==> src/rtl/sensor_pkg.sv <==
// Shared constants and types for the sensor snapshot sequencer:
// sensor-manager register offsets, AHB-Lite encodings and the sequencer state type.
package sensor_pkg;

    localparam logic [31:0] SNS_OFS_FORK   = 32'h0000_0000;
    localparam logic [31:0] SNS_OFS_DCRANK = 32'h0000_0004;
    localparam logic [31:0] SNS_OFS_DFORK  = 32'h0000_0008;
    localparam logic [31:0] SNS_OFS_CTIME  = 32'h0000_000C;
    localparam logic [31:0] SNS_OFS_FTIME  = 32'h0000_0010;

    localparam logic [1:0]  HTRANS_IDLE    = 2'b00;
    localparam logic [1:0]  HTRANS_NONSEQ  = 2'b10;
    localparam logic [2:0]  HSIZE_WORD     = 3'b010;

    // Index of the last register in the read sequence (0x10)
    localparam logic [2:0]  LAST_IDX       = 3'd4;

    typedef enum logic [1:0] {
        IDLE = 2'd0,
        ADDR = 2'd1,
        DATA = 2'd2,
        DONE = 2'd3
    } seq_state_t;

    // Register offset for a position in the fixed read order
    function automatic logic [31:0] sns_offset(input logic [2:0] idx);
        logic [31:0] ofs;
        case (idx)
            3'd0:    ofs = SNS_OFS_FORK;
            3'd1:    ofs = SNS_OFS_DCRANK;
            3'd2:    ofs = SNS_OFS_DFORK;
            3'd3:    ofs = SNS_OFS_CTIME;
            3'd4:    ofs = SNS_OFS_FTIME;
            default: ofs = SNS_OFS_FORK;
        endcase
        return ofs;
    endfunction

endpackage

==> src/rtl/ms_tick_gen.sv <==
// Millisecond prescaler: counts 0..CLKS_PER_MS-1 and flags the wrap cycle.
module ms_tick_gen #(
    parameter int CLKS_PER_MS = 33
) (
    input  logic i_clk,
    input  logic i_rst,
    output logic o_ms_tick
);

    localparam int CW = (CLKS_PER_MS > 1) ? $clog2(CLKS_PER_MS) : 1;
    localparam logic [CW-1:0] LAST = CW'(CLKS_PER_MS - 1);

    logic [CW-1:0] r_cnt;

    // Free-running prescaler, restarts at zero after the last count
    always_ff @(posedge i_clk) begin
        if (i_rst) begin
            r_cnt <= {CW{1'b0}};
        end else if (r_cnt == LAST) begin
            r_cnt <= {CW{1'b0}};
        end else begin
            r_cnt <= r_cnt + {{(CW-1){1'b0}}, 1'b1};
        end
    end

    assign o_ms_tick = (r_cnt == LAST);

endmodule

==> src/rtl/sensor_snapshot_sequencer.sv <==
// AHB-Lite master that reads the five sensor-manager registers in fixed order
// (0x00, 0x04, 0x08, 0x0C, 0x10) on a periodic or one-shot trigger and
// presents them as one coherent snapshot.
// Optional feature macro: SNAPSHOT_IRQ_EN (sticky completion interrupt).
module sensor_snapshot_sequencer
    import sensor_pkg::*;
#(
    parameter logic [31:0] BASE_ADDR   = 32'h6000_0000,
    parameter int          CLKS_PER_MS = 33,
    parameter int          PERIOD_W    = 16
) (
    input  logic                HCLK,
    input  logic                HRESET,
    input  logic                enable,
    input  logic [PERIOD_W-1:0] period_ms,
    input  logic                start,
    output logic [31:0]         M_HADDR,
    output logic [1:0]          M_HTRANS,
    output logic                M_HWRITE,
    output logic [2:0]          M_HSIZE,
    output logic [31:0]         M_HWDATA,
    input  logic [31:0]         M_HRDATA,
    input  logic                M_HREADY,
    output logic [15:0]         snap_fork,
    output logic [7:0]          snap_dcrank,
    output logic [7:0]          snap_dfork,
    output logic [15:0]         snap_ctime,
    output logic [15:0]         snap_ftime,
    output logic                snap_valid,
    output logic                busy,
    output logic                overrun,
    output logic                irq,
    input  logic                irq_clear
);

    logic                w_ms_tick;
    logic [PERIOD_W-1:0] r_period_cnt;
    logic                r_period_trig;
    logic [PERIOD_W-1:0] w_period_inc;
    logic                w_trigger;

    seq_state_t          r_state;
    seq_state_t          w_state_nxt;
    logic [2:0]          r_idx;
    logic [2:0]          w_idx_nxt;

    logic [31:0]         w_haddr_nxt;
    logic [1:0]          w_htrans_nxt;
    logic                w_busy_nxt;
    logic                w_valid_nxt;
    logic                w_capture;
    logic                w_ovr_set;

    ms_tick_gen #(
        .CLKS_PER_MS (CLKS_PER_MS)
    ) u_ms_tick_gen (
        .i_clk     (HCLK),
        .i_rst     (HRESET),
        .o_ms_tick (w_ms_tick)
    );

    assign w_period_inc = r_period_cnt + {{(PERIOD_W-1){1'b0}}, 1'b1};
    assign w_trigger    = r_period_trig | start;

    // Period counter: counts ms ticks and pulses a trigger when period_ms is reached
    always_ff @(posedge HCLK) begin
        if (HRESET) begin
            r_period_cnt  <= {PERIOD_W{1'b0}};
            r_period_trig <= 1'b0;
        end else if (!enable || (period_ms == {PERIOD_W{1'b0}})) begin
            r_period_cnt  <= {PERIOD_W{1'b0}};
            r_period_trig <= 1'b0;
        end else if (w_ms_tick) begin
            // >= so a shortened period takes effect without a counter wrap
            if (w_period_inc >= period_ms) begin
                r_period_cnt  <= {PERIOD_W{1'b0}};
                r_period_trig <= 1'b1;
            end else begin
                r_period_cnt  <= w_period_inc;
                r_period_trig <= 1'b0;
            end
        end else begin
            r_period_cnt  <= r_period_cnt;
            r_period_trig <= 1'b0;
        end
    end

    // State register
    always_ff @(posedge HCLK) begin
        if (HRESET) begin
            r_state <= IDLE;
            r_idx   <= 3'd0;
        end else begin
            r_state <= w_state_nxt;
            r_idx   <= w_idx_nxt;
        end
    end

    // Next-state logic: one non-pipelined read per register, wait states stall in place
    always_comb begin
        w_state_nxt = r_state;
        w_idx_nxt   = r_idx;
        case (r_state)
            IDLE: begin
                if (w_trigger) begin
                    w_state_nxt = ADDR;
                    w_idx_nxt   = 3'd0;
                end else begin
                    w_state_nxt = IDLE;
                end
            end
            ADDR: begin
                if (M_HREADY) begin
                    w_state_nxt = DATA;
                end else begin
                    w_state_nxt = ADDR;
                end
            end
            DATA: begin
                if (!M_HREADY) begin
                    w_state_nxt = DATA;
                end else if (r_idx == LAST_IDX) begin
                    w_state_nxt = DONE;
                end else begin
                    w_state_nxt = ADDR;
                    w_idx_nxt   = r_idx + 3'd1;
                end
            end
            DONE: begin
                w_state_nxt = IDLE;
            end
            default: begin
                w_state_nxt = IDLE;
                w_idx_nxt   = 3'd0;
            end
        endcase
    end

    // Output decode from the upcoming state so bus outputs can be registered without lag
    always_comb begin
        w_htrans_nxt = HTRANS_IDLE;
        w_haddr_nxt  = 32'h0000_0000;
        if (w_state_nxt == ADDR) begin
            w_htrans_nxt = HTRANS_NONSEQ;
            w_haddr_nxt  = BASE_ADDR + sns_offset(w_idx_nxt);
        end else begin
            w_htrans_nxt = HTRANS_IDLE;
            w_haddr_nxt  = 32'h0000_0000;
        end
        w_busy_nxt  = (w_state_nxt == ADDR) || (w_state_nxt == DATA);
        w_valid_nxt = (w_state_nxt == DONE);
        w_capture   = (r_state == DATA) && M_HREADY;
        w_ovr_set   = w_trigger && (r_state != IDLE);
    end

    // Registered bus outputs, status and snapshot captures
    always_ff @(posedge HCLK) begin
        if (HRESET) begin
            M_HADDR     <= 32'h0000_0000;
            M_HTRANS    <= HTRANS_IDLE;
            busy        <= 1'b0;
            snap_valid  <= 1'b0;
            overrun     <= 1'b0;
            snap_fork   <= 16'h0000;
            snap_dcrank <= 8'h00;
            snap_dfork  <= 8'h00;
            snap_ctime  <= 16'h0000;
            snap_ftime  <= 16'h0000;
        end else begin
            M_HADDR    <= w_haddr_nxt;
            M_HTRANS   <= w_htrans_nxt;
            busy       <= w_busy_nxt;
            snap_valid <= w_valid_nxt;
            // A clear drops the old flag; a trigger in the same cycle still sets it anew
            if (irq_clear) begin
                overrun <= w_ovr_set;
            end else begin
                overrun <= overrun | w_ovr_set;
            end
            if (w_capture) begin
                case (r_idx)
                    3'd0:    snap_fork   <= M_HRDATA[15:0];
                    3'd1:    snap_dcrank <= M_HRDATA[7:0];
                    3'd2:    snap_dfork  <= M_HRDATA[7:0];
                    3'd3:    snap_ctime  <= M_HRDATA[15:0];
                    3'd4:    snap_ftime  <= M_HRDATA[15:0];
                    default: snap_fork   <= snap_fork;
                endcase
            end else begin
                snap_fork <= snap_fork;
            end
        end
    end

`ifdef SNAPSHOT_IRQ_EN
    logic r_irq;

    // Sticky completion interrupt; clear wins over a simultaneous set
    always_ff @(posedge HCLK) begin
        if (HRESET) begin
            r_irq <= 1'b0;
        end else if (irq_clear) begin
            r_irq <= 1'b0;
        end else if (w_valid_nxt) begin
            r_irq <= 1'b1;
        end else begin
            r_irq <= r_irq;
        end
    end

    assign irq = r_irq;
`else
    assign irq = 1'b0;
`endif

    assign M_HWRITE = 1'b0;
    assign M_HSIZE  = HSIZE_WORD;
    assign M_HWDATA = 32'h0000_0000;

endmodule

==> config.mk <==
export PLATFORM = ihp-sg13g2
export DESIGN_NAME = sensor_snapshot_sequencer
export DESIGN_NICKNAME = d
export VERILOG_FILES = /design/src/rtl/sensor_pkg.sv /design/src/rtl/ms_tick_gen.sv /design/src/rtl/sensor_snapshot_sequencer.sv
export SDC_FILE = /design/constraint.sdc
export NUM_CORES = 1
export LEC_CHECK = 0
export BUFFER_PORTS_ARGS = -buffer_cell sg13g2_buf_2
export CORE_MARGIN = 25
export CORE_UTILIZATION = 45
export CTS_CLUSTER_DIAMETER = 80
export DETAILED_ROUTE_END_ITERATION = 16
export PLACE_DENSITY_LB_ADDON = 0.2
export SETUP_SLACK_MARGIN = 0.3
export SLEW_MARGIN = 25
export SYNTH_ARGS = -nofsm -noshare
export SYNTH_HDL_FRONTEND = slang
export SYNTH_SLANG_ARGS = --single-unit
==> constraint.sdc <==
create_clock -name HCLK -period 2.31 [get_ports HCLK]
set_clock_uncertainty 0.1 [all_clocks]
set_input_delay 0.1155 -clock HCLK [delete_from_list [all_inputs] [get_ports HCLK]]
set_output_delay 0.1155 -clock HCLK [all_outputs]
set_load 0.005 [all_outputs]
==> impl_metrics.csv, run 1 <==
group,metric,value,unit
synthesis,synthFlopType,"dfrbpq_1",
critical_path,path_depth,20,
global_route,grt_pass1_wl,37900,um
die,tapCellCount,0,
sta,setup-violations-final,0,
power_and_ir_drop,p_leak,710,nW
sta,whs,0.0691,ns
routing,wl,24900,um
synthesis,yosysMostFrequentCell,"nand2_1",
global_route,grt_pass1_vias,5767,
place,postPlaceCellArea,0.0124,mm^2
die,pin_count,192,
critical_path,rr_endpoint,"r_period_cnt[7]",
critical_path,crit_family,"buffers and inverters",
synthesis,yosysWarnings,1,
clock_network,cts_root_buf,"buf_8",
global_route,grt_use_total,0.0771,
routing,wire_per_inst,23.5,um
routing,viasPerCell,5.32,
job,maxCapViolCount,0,
clock_network,cts_made_buffers,17,
die,core-area,0.0242,mm^2
layout,instances_no_fill,1058,
place,port_buffers,110,
die,core.rowCount,41,
clock_network,clock_latency,0.30,ns
critical_path,worst-path-max-fanout,5,
critical_path,slowest_delay,0.19,ns
sta,setup_tns,0,ns
critical_path,rrSetupSlack,0.32,ns
synthesis,yosys_register_bits,100,
critical_path,path_cells,"and3_2 > buf_2 > nand3_1 > buf_1 > buf_1 > buf_1 > buf_1 > buf_1 > buf_1 > buf_1 > buf_1 > buf_1 > buf_1 > buf_1 > buf_1 > buf_1 > buf_1 > nor2_1 > xnor2_1 > nor2_2",
layout,drive_gt1_frac,0.162,
critical_path,cp.required,2.39,ns
sta,finalCriticalPeriod,1.99,ns
critical_path,r2r_cells,20,
synthesis,yosysTopAreaCell,"dfrbpq_1",
critical_path,critPathLaunchType,"register",
sta,drv_slew,0,
synthesis,netlist_area,0.0110,mm^2
routing,first_pass_iters,4,
power_and_ir_drop,ir_drop,6.47,mV
die,die_h,206,um
critical_path,slowest_stage,"dfrbpq_2",
critical_path,setup.worst_path.class,"reg2reg",
critical_path,cp-startpoint,"r_period_cnt[0]",
synthesis,synth_cells,769,
global_route,grt_max_degree,17,
sta,fin_crit_sh,0.864,
die,die_w,206,um
clock_network,clk_pin_slew,0.03,ns
critical_path,r2r-start,"r_period_cnt[0]",
critical_path,cp_num_buf_inv,15,
layout,diodes,0,
synthesis,syn_avg_cell_area,14.3,um^2
critical_path,crit_top_cell,"buf_1",
sta,drv_fanout,1,
synthesis,synth_commonest_cells,"nand2_1 (142), buf_1 (110), dfrbpq_1 (100), a21oi_1 (94), o21ai_1 (51)",
clock_network,cts_tree,"built",
die,dieArea,0.0426,mm^2
critical_path,crit_end,"r_period_cnt[7]",
global_route,overflow,0,
place,dp_hpwl,19600,um
critical_path,arrival,2.08,ns
hold_path,min-delay-start,"M_HREADY",
synthesis,synth_top_area_share,0.445,
sta,final-hold-violation-count,0,
power_and_ir_drop,p_per_area,297,mW/mm^2
sta,fin_ws,0.315,ns
routing,vias,5624,
place,dp.cells,969,
global_route,antenna_found_initial,0,
sta,fmax,501,MHz
layout,area_growth_syn_to_layout,26.3,%
die,initial_core_util,0.456,
clock_network,clkSinkCount,100,
sta,slew_headroom,0.782,
run_status,status,"finished with violations",
sta,tightest_slew,0.547,ns
place,pre_cts_ws,0.183,ns
synthesis,ys_types,35,
synthesis,yosysSeqAreaShare,0.445,
synthesis,ys_top_cells_by_area,"dfrbpq_1 (44%), nand2_1 (9.4%), a21oi_1 (7.7%), buf_1 (7.2%), o21ai_1 (4.2%)",
routing,ant_nets,0,
clock_network,clockBufferDepth,2,
routing,drt_iter0_drc,322,
layout,final_nets,1102,
run_status,violations,"max-fanout violations",
hold_path,hp-class,"in2reg",
routing,drc,0,
critical_path,cp-end-kind,"register",
layout,fin_area,0.0139,mm^2
clock_network,htree_levels,4,
sta,rsz0062_at_grt,"yes",
place,gp_congestion,0.563,
-- worst reg2reg max path: cells and delay by family (launching register included) --
kind / cells / stage delay (ns)
buf+inv: 15 / 1.07
simple gates: 4 / 0.38
xor+xnor: 1 / 0.12
flops: 1 / 0.19
-- timing repair --
| action | in CTS | in global routing |
|---|---|---|
| resized for setup | 13 | 15 |
| setup endpoints to repair | 15 | 16 |
| hold buffers | 19 | 0 |
| cloned | 0 | 0 |
| hold endpoints to repair | 68 | 0 |
| setup buffers | 18 | 23 |
| pin swaps | 1 | 13 |
-- kinds of logic after synthesis --
family / Yosys count / share of synthesized area
other cells: 2 / 0.00132
mux: 5 / 0.00824
compound gates: 181 / 0.163
flops: 100 / 0.445
buf+inv: 154 / 0.122
simple gates: 313 / 0.242
xor+xnor: 14 / 0.0185
-- worst min path at each step --
stage,end,slack [ns],cells after the start
finish,busy,0.07,4
global route,overrun,0.10,4
CTS,busy,0.06,4
detailed placement,snap_fork[7],0.19,2
global placement,snap_ctime[6],0.18,2
floorplan,snap_ctime[0],0.12,2
-- power by group --
group | total [mW] | internal [mW] | switching (mW)
combinational | 0.188 | 0.0695 | 0.118
clock | 1.57 | 1.05 | 0.518
sequential | 2.37 | 2.36 | 0.00676
total | 4.13 | 3.49 | 0.643
-- sequential cells by signal, indices dropped and copies added, names as in the netlist, 2 cells and up --
| name | flops |
|---|---|
| r_period_cnt | 16 |
| snap_ctime | 16 |
| snap_fork | 16 |
| snap_ftime | 16 |
| snap_dcrank | 8 |
| snap_dfork | 8 |
| u_ms_tick_gen.r_cnt | 6 |
| M_HADDR | 4 |
| r_idx | 3 |
| r_state | 2 |
-- metrics by stage --
| stage | power [mW] | utilization |
|---|---|---|
| floorplan | 2.51 | - |
| global placement | 2.55 | 0.513 |
| detailed placement | 2.55 | 0.513 |
| CTS | 4.15 | 0.566 |
| global route | 4.25 | 0.575 |
| finish | 4.13 | 0.575 |
-- per-layer routing --
metal,part of all wire,wire (um),GRT usage
Metal2,0.52,12800,0.187
Metal3,0.46,11500,0.128
Metal4,0.022,557,0.000417
Metal5,0.00056,14,0
-- area by class of cell --
cell class / instances / area [um^2]
clock buffers: 17 / 749
clock inverters: 12 / 65.3
fillers: 1363 / 10300
inverters: 21 / 114
multi-input cells: 513 / 4780
flip-flops and latches: 100 / 4920
tie cells: 165 / 1200
repair buffers: 230 / 2090
-- cell usage in the layout, fill, tap and decap left out, types with 4 or more instances in the layout --
cell type | synthesis | routed
inv_1 | 21 | 33
buf_2 | 10 | 125
nor3_1 | 18 | 18
nor2_2 | 6 | 7
and2_1 | 10 | 10
o21ai_1 | 51 | 51
nor4_1 | 14 | 13
nor2b_1 | 14 | 14
buf_16 | 2 | 16
a22oi_1 | 4 | 4
nand2_1 | 142 | 142
dfrbpq_2 | 0 | 9
or2_1 | 5 | 5
a21oi_1 | 94 | 94
and4_1 | 8 | 6
mux2_1 | 5 | 5
xnor2_1 | 7 | 7
a21o_1 | 16 | 15
nand2b_1 | 23 | 23
dlygate4sd3_1 | 0 | 19
dfrbpq_1 | 100 | 91
nand4_1 | 9 | 9
a221oi_1 | 12 | 12
and3_1 | 6 | 4
buf_1 | 110 | 83
tiehi | 1 | 101
nand3_1 | 17 | 17
xor2_1 | 7 | 7
tielo | 1 | 64
nor2_1 | 34 | 33
(Power assumes the default switching activity.)
==> run 2: changes to the inputs <==
Settings changed: BUFFER_PORTS_ARGS -buffer_cell sg13g2_buf_2 to not set, DONT_BUFFER_PORTS set to 1.
==> run 2 against run 1 <==
  * The flow still finishes with violations (max-fanout violations)
  * Via count decreased by 4.8%
  * First-iteration DRC count increased by 3.7%
  * Power decreased by 0.49%
  * Register-to-register slack about the same
  * Clock power about the same
  * Largest cell class unchanged
  * Largest power group unchanged
==> impl_metrics.csv, run 2 (same netlist as run 1, synthesis figures left out) <==
group,metric,value,unit
critical_path,cp.required,2.38,ns
global_route,overflow,0,
layout,area_growth_syn_to_layout,18.6,%
routing,first_pass_iters,5,
die,die_h,206,um
place,dp_hpwl,19000,um
layout,diodes,0,
critical_path,cp-end-kind,"register",
sta,final-hold-violation-count,0,
sta,tightest_slew,0.373,ns
layout,drive_gt1_frac,0.0695,
sta,rsz0062_at_grt,"yes",
layout,fin_area,0.0131,mm^2
routing,vias,5356,
place,gp_congestion,0.584,
run_status,violations,"max-fanout violations",
power_and_ir_drop,p_leak,757,nW
routing,dr_wl_metal3,11300,um
layout,final_nets,994,
clock_network,cts_made_buffers,17,
sta,finalCriticalPeriod,2.00,ns
global_route,grt_pass1_vias,5156,
clock_network,clkSinkCount,100,
routing,route.metal4.wl,529,um
global_route,grt_use_total,0.0747,
sta,fin_ws,0.313,ns
critical_path,worst-path-max-fanout,6,
routing,wl,24800,um
sta,fin_crit_sh,0.865,
die,dieArea,0.0426,mm^2
sta,drv_slew,0,
layout,multi_input_area,0.00484,mm^2
routing,wl_metal2,12900,um
global_route,antenna_found_initial,0,
clock_network,clock_latency,0.30,ns
clock_network,cts_root_buf,"buf_8",
place,pre_cts_ws,0.0774,ns
critical_path,critPathLaunchType,"register",
place,port_buffers,0,
critical_path,arrival,2.07,ns
power_and_ir_drop,ir_drop,8.47,mV
critical_path,setup.worst_path.class,"reg2reg",
layout,final_cell_mix,"nand2_1 (142), tiehi (101), dfrbpq_1 (92), a21oi_1 (92), buf_1 (79)",
routing,drc,0,
clock_network,cts_tree,"built",
layout,ff_latch_area,0.00491,mm^2
power_and_ir_drop,power.total,4.11,mW
global_route,grt_pass1_wl,36300,um
clock_network,htree_levels,4,
layout,layout_commonest_cell,"nand2_1",
die,pin_count,192,
die,die_w,206,um
job,maxCapViolCount,0,
sta,setup_tns,0,ns
global_route,grt_max_degree,74,
layout,nFillCells,1366,
routing,ant_nets,0,
run_status,status,"finished with violations",
die,core.rowCount,41,
clock_network,clk_pin_slew,0.03,ns
die,initial_core_util,0.456,
hold_path,hp-class,"in2reg",
sta,drv_fanout,1,
routing,drt_iter0_drc,334,
sta,fmax,501,MHz
sta,setup-violations-final,0,
die,tapCellCount,0,
die,core-area,0.0242,mm^2
clock_network,clockBufferDepth,2,
power_and_ir_drop,p_per_area,315,mW/mm^2
routing,viasPerCell,5.64,
sta,slew_headroom,0.851,
place,postPlaceCellArea,0.0113,mm^2
routing,wire_per_inst,26.1,um
[run 2: critical path: stages, from the launching register on]
cell      delay, ns
dfrbpq_2       0.20
and3_2         0.19
buf_1          0.09
nand4_1        0.12
buf_4          0.12
mux2_1         0.15
a22oi_1        0.12
o21ai_1        0.16
buf_1          0.11
o21ai_1        0.08
buf_2          0.13
o21ai_1        0.11
a21o_1         0.13
a21oi_1        0.05
[run 2: where the power goes]
part	internal [mW]	switching (mW)	total (mW)
clock	1.05	0.532	1.59
sequential	2.36	0.00922	2.37
combinational	0.0513	0.0989	0.150
total	3.47	0.641	4.11
[run 2: stage by stage]
step                      hold WS [ns]   util  std cells
after global placement           0.109  0.468        846
after detailed placement         0.121  0.468        846
final                           0.0158  0.540        950
after floorplan                  0.121      -        932
after CTS                      0.00323  0.522        908
after global routing         0.0000694  0.540        950
[run 2: area by class of cell]
cell class              instances  share of cell area
multi-input cells             513               0.371
inverters                      21             0.00875
clock buffers                  17              0.0574
tie cells                     165              0.0917
clock inverters                12             0.00500
flip-flops and latches        100               0.376
repair buffers                122              0.0903
[run 2: repair_timing]
item,CTS,global route
hold buffers,26,0
pin swaps,2,20
setup buffers,7,30
setup endpoints to repair,16,21
gates resized for setup,8,27
hold endpoints to repair,87,0
[run 2: final timing paths]
kind	startpoint	to	slack, ns	cells after the start
hold reg to reg	u_ms_tick_gen.r_cnt[0]	u_ms_tick_gen.r_cnt[0]	0.20	1
hold / removal	M_HREADY	M_HTRANS[1]	0.02	3
setup reg to reg	r_period_cnt[5]	r_period_cnt[13]	0.31	13
setup / recovery	r_period_cnt[5]	r_period_cnt[13]	0.31	13
[run 2: per-layer routing]
metal   share of wire  vias up  global-route usage
Metal5              0        -                   0
Metal4          0.021        0                   0
Metal3           0.46      143               0.122
Metal2           0.52     2412               0.184
Metal1              -     2801                   -
==> run 3: changes to the inputs <==
Settings changed: CORE_UTILIZATION 45 to 50.
==> run 3 against run 2 <==
  * Setup slack better by 0.028 ns
  * Non-clock buffer count up 12
  * Die area decreased by 7.6%
  * Via count grew 2.7%
  * Power is essentially flat
  * The run still ends with max-fanout violations unresolved
  * Design area grew 0.76%
  * Clock-buffer cell count unchanged
  * Sequential power hardly changed
  * Sequential share of layout area shrank 0.27 points
  * Maximum frequency is 1.4% higher
  * First-iteration DRC count grew 49%
  * Critical endpoint is now r_period_cnt[12]
  * Sequential cell count stayed put
==> impl_metrics.csv, run 3 (same netlist as run 1, synthesis figures left out) <==
group,metric,value,unit
place,dp_hpwl,19000,um
clock_network,clk_pin_slew,0.03,ns
critical_path,crit_top_cell,"o21ai_1",
critical_path,worst-path-max-fanout,6,
layout,drive_gt1_frac,0.0738,
critical_path,cp_num_buf_inv,1,
global_route,grt_pass1_vias,5242,
sta,fin_crit_sh,0.852,
layout,fin_util,0.620,
sta,drv_fanout,1,
sta,fmax,508,MHz
routing,vias,5503,
clock_network,cts_made_buffers,17,
sta,slew_headroom,0.812,
layout,final_cell_mix,"nand2_1 (142), tiehi (101), a21oi_1 (92)",
layout,nFillCells,1089,
die,dieArea,0.0394,mm^2
critical_path,arrival,2.04,ns
sta,rsz0062_at_grt,"yes",
die,die_w,198,um
clock_network,cts_root_buf,"buf_8",
sta,final-hold-violation-count,0,
power_and_ir_drop,p_leak,573,nW
power_and_ir_drop,ir_drop,3.21,mV
die,tapCellCount,0,
global_route,grt_pass1_wl,36700,um
routing,wire_per_inst,26.5,um
sta,drv_slew,0,
routing,drc,0,
die,die_h,198,um
routing,drt_iter0_drc,499,
job,maxCapViolCount,0,
sta,whs,0.0211,ns
clock_network,clockBufferDepth,2,
place,dp.cells,846,
hold_path,hp-class,"in2reg",
layout,ff_latch_area,0.00492,mm^2
clock_network,cts_tree,"built",
critical_path,setup.worst_path.class,"reg2reg",
die,core-area,0.0212,mm^2
clock_network,clkSinkCount,100,
layout,area_growth_syn_to_layout,19.5,%
global_route,overflow,0,
place,port_buffers,0,
critical_path,cp.required,2.38,ns
critical_path,critPathLaunchType,"register",
place,gp_congestion,0.562,
sta,setup-violations-final,0,
power_and_ir_drop,power.total,4.11,mW
routing,wl,25500,um
run_status,violations,"max-fanout violations",
critical_path,path_cells,"and4_1 > nand4_1 > buf_4 > mux2_1 > a22oi_1 > o21ai_1 > a221oi_1 > o21ai_1 > a21o_2 > a21oi_2",
clock_network,clock_latency,0.29,ns
critical_path,slowest_stage,"dfrbpq_1",
routing,viasPerCell,5.72,
run_status,status,"finished with violations",
layout,multi_input_area,0.00482,mm^2
die,core.rowCount,38,
layout,final_nets,1006,
critical_path,cp-end-kind,"register",
die,initial_core_util,0.519,
routing,first_pass_iters,5,
global_route,grt_use_total,0.0816,
sta,finalCriticalPeriod,1.97,ns
critical_path,crit_family,"compound AO/OA/AOI/OAI gates",
power_and_ir_drop,p_per_area,312,mW/mm^2
global_route,grt_max_degree,75,
critical_path,slowest_delay,0.25,ns
die,pin_count,192,
global_route,antenna_found_initial,0,
layout,layout_commonest_cell,"nand2_1",
sta,tightest_slew,0.471,ns
layout,instances_no_fill,962,
layout,diodes,0,
routing,ant_nets,0,
sta,setup_tns,0,ns
clock_network,htree_levels,4,
## run 3: cell types whose count changed in the layout (fill, tap and decap cells not counted), sizes merged
cell | previous run | this run
buf | 113 | 125
## run 3: area by class of cell
type / instances / area share
sequential: 100 / 0.374
multi-input combinational: 513 / 0.367
timing repair buffer: 134 / 0.0983
tie: 165 / 0.0910
clock buffer: 17 / 0.0569
inverter: 21 / 0.00869
clock inverter: 12 / 0.00496
## run 3: through the flow
stage	setup slack [ns]	instance area, um^2
after CTS	0.309	12700
after global placement	0.119	11300
after detailed placement	0.0707	11300
after global routing	0.231	13200
final	0.341	13200
after floorplan	0.282	12200
## run 3: repair_timing
item,CTS,global route
hold endpoints to repair,85,0
setup endpoints to repair,16,17
pin swaps,7,22
hold buffers,26,0
gates resized for setup,11,25
setup buffers,14,35
## run 3: final timing paths
kind                                              from                     end  slack [ns]  depth (start not counted)
worst max register to register         r_period_cnt[7]        r_period_cnt[12]        0.34                         10
worst min-delay path                          M_HREADY                r_idx[1]        0.02                          4
worst min register to register  u_ms_tick_gen.r_cnt[0]  u_ms_tick_gen.r_cnt[0]        0.21                          1
worst max-delay path                   r_period_cnt[7]        r_period_cnt[12]        0.34                         10
## run 3: power breakdown
part	internal, mW	switching [mW]
registers	2.36	0.00956
clock network	1.05	0.531
logic	0.0517	0.101
total	3.47	0.641
## run 3: layer usage
metal / wire length (um) / GRT usage / part of all wire / up-vias
Metal1: - / - / - / 2814
Metal2: 13600 / 0.209 / 0.53 / 2508
Metal3: 11200 / 0.126 / 0.44 / 179
Metal5: 5 / 0 / 0.00020 / -
Metal4: 764 / 0 / 0.030 / 2
## run 3: worst register-to-register path: stages, from the launching register on
cell and delay [ns]:
dfrbpq_1 0.25, and4_1 0.22, nand4_1 0.14, buf_4 0.12, mux2_1 0.13, a22oi_1 0.15
o21ai_1 0.12, a221oi_1 0.16, o21ai_1 0.13, a21o_2 0.24, a21oi_2 0.08
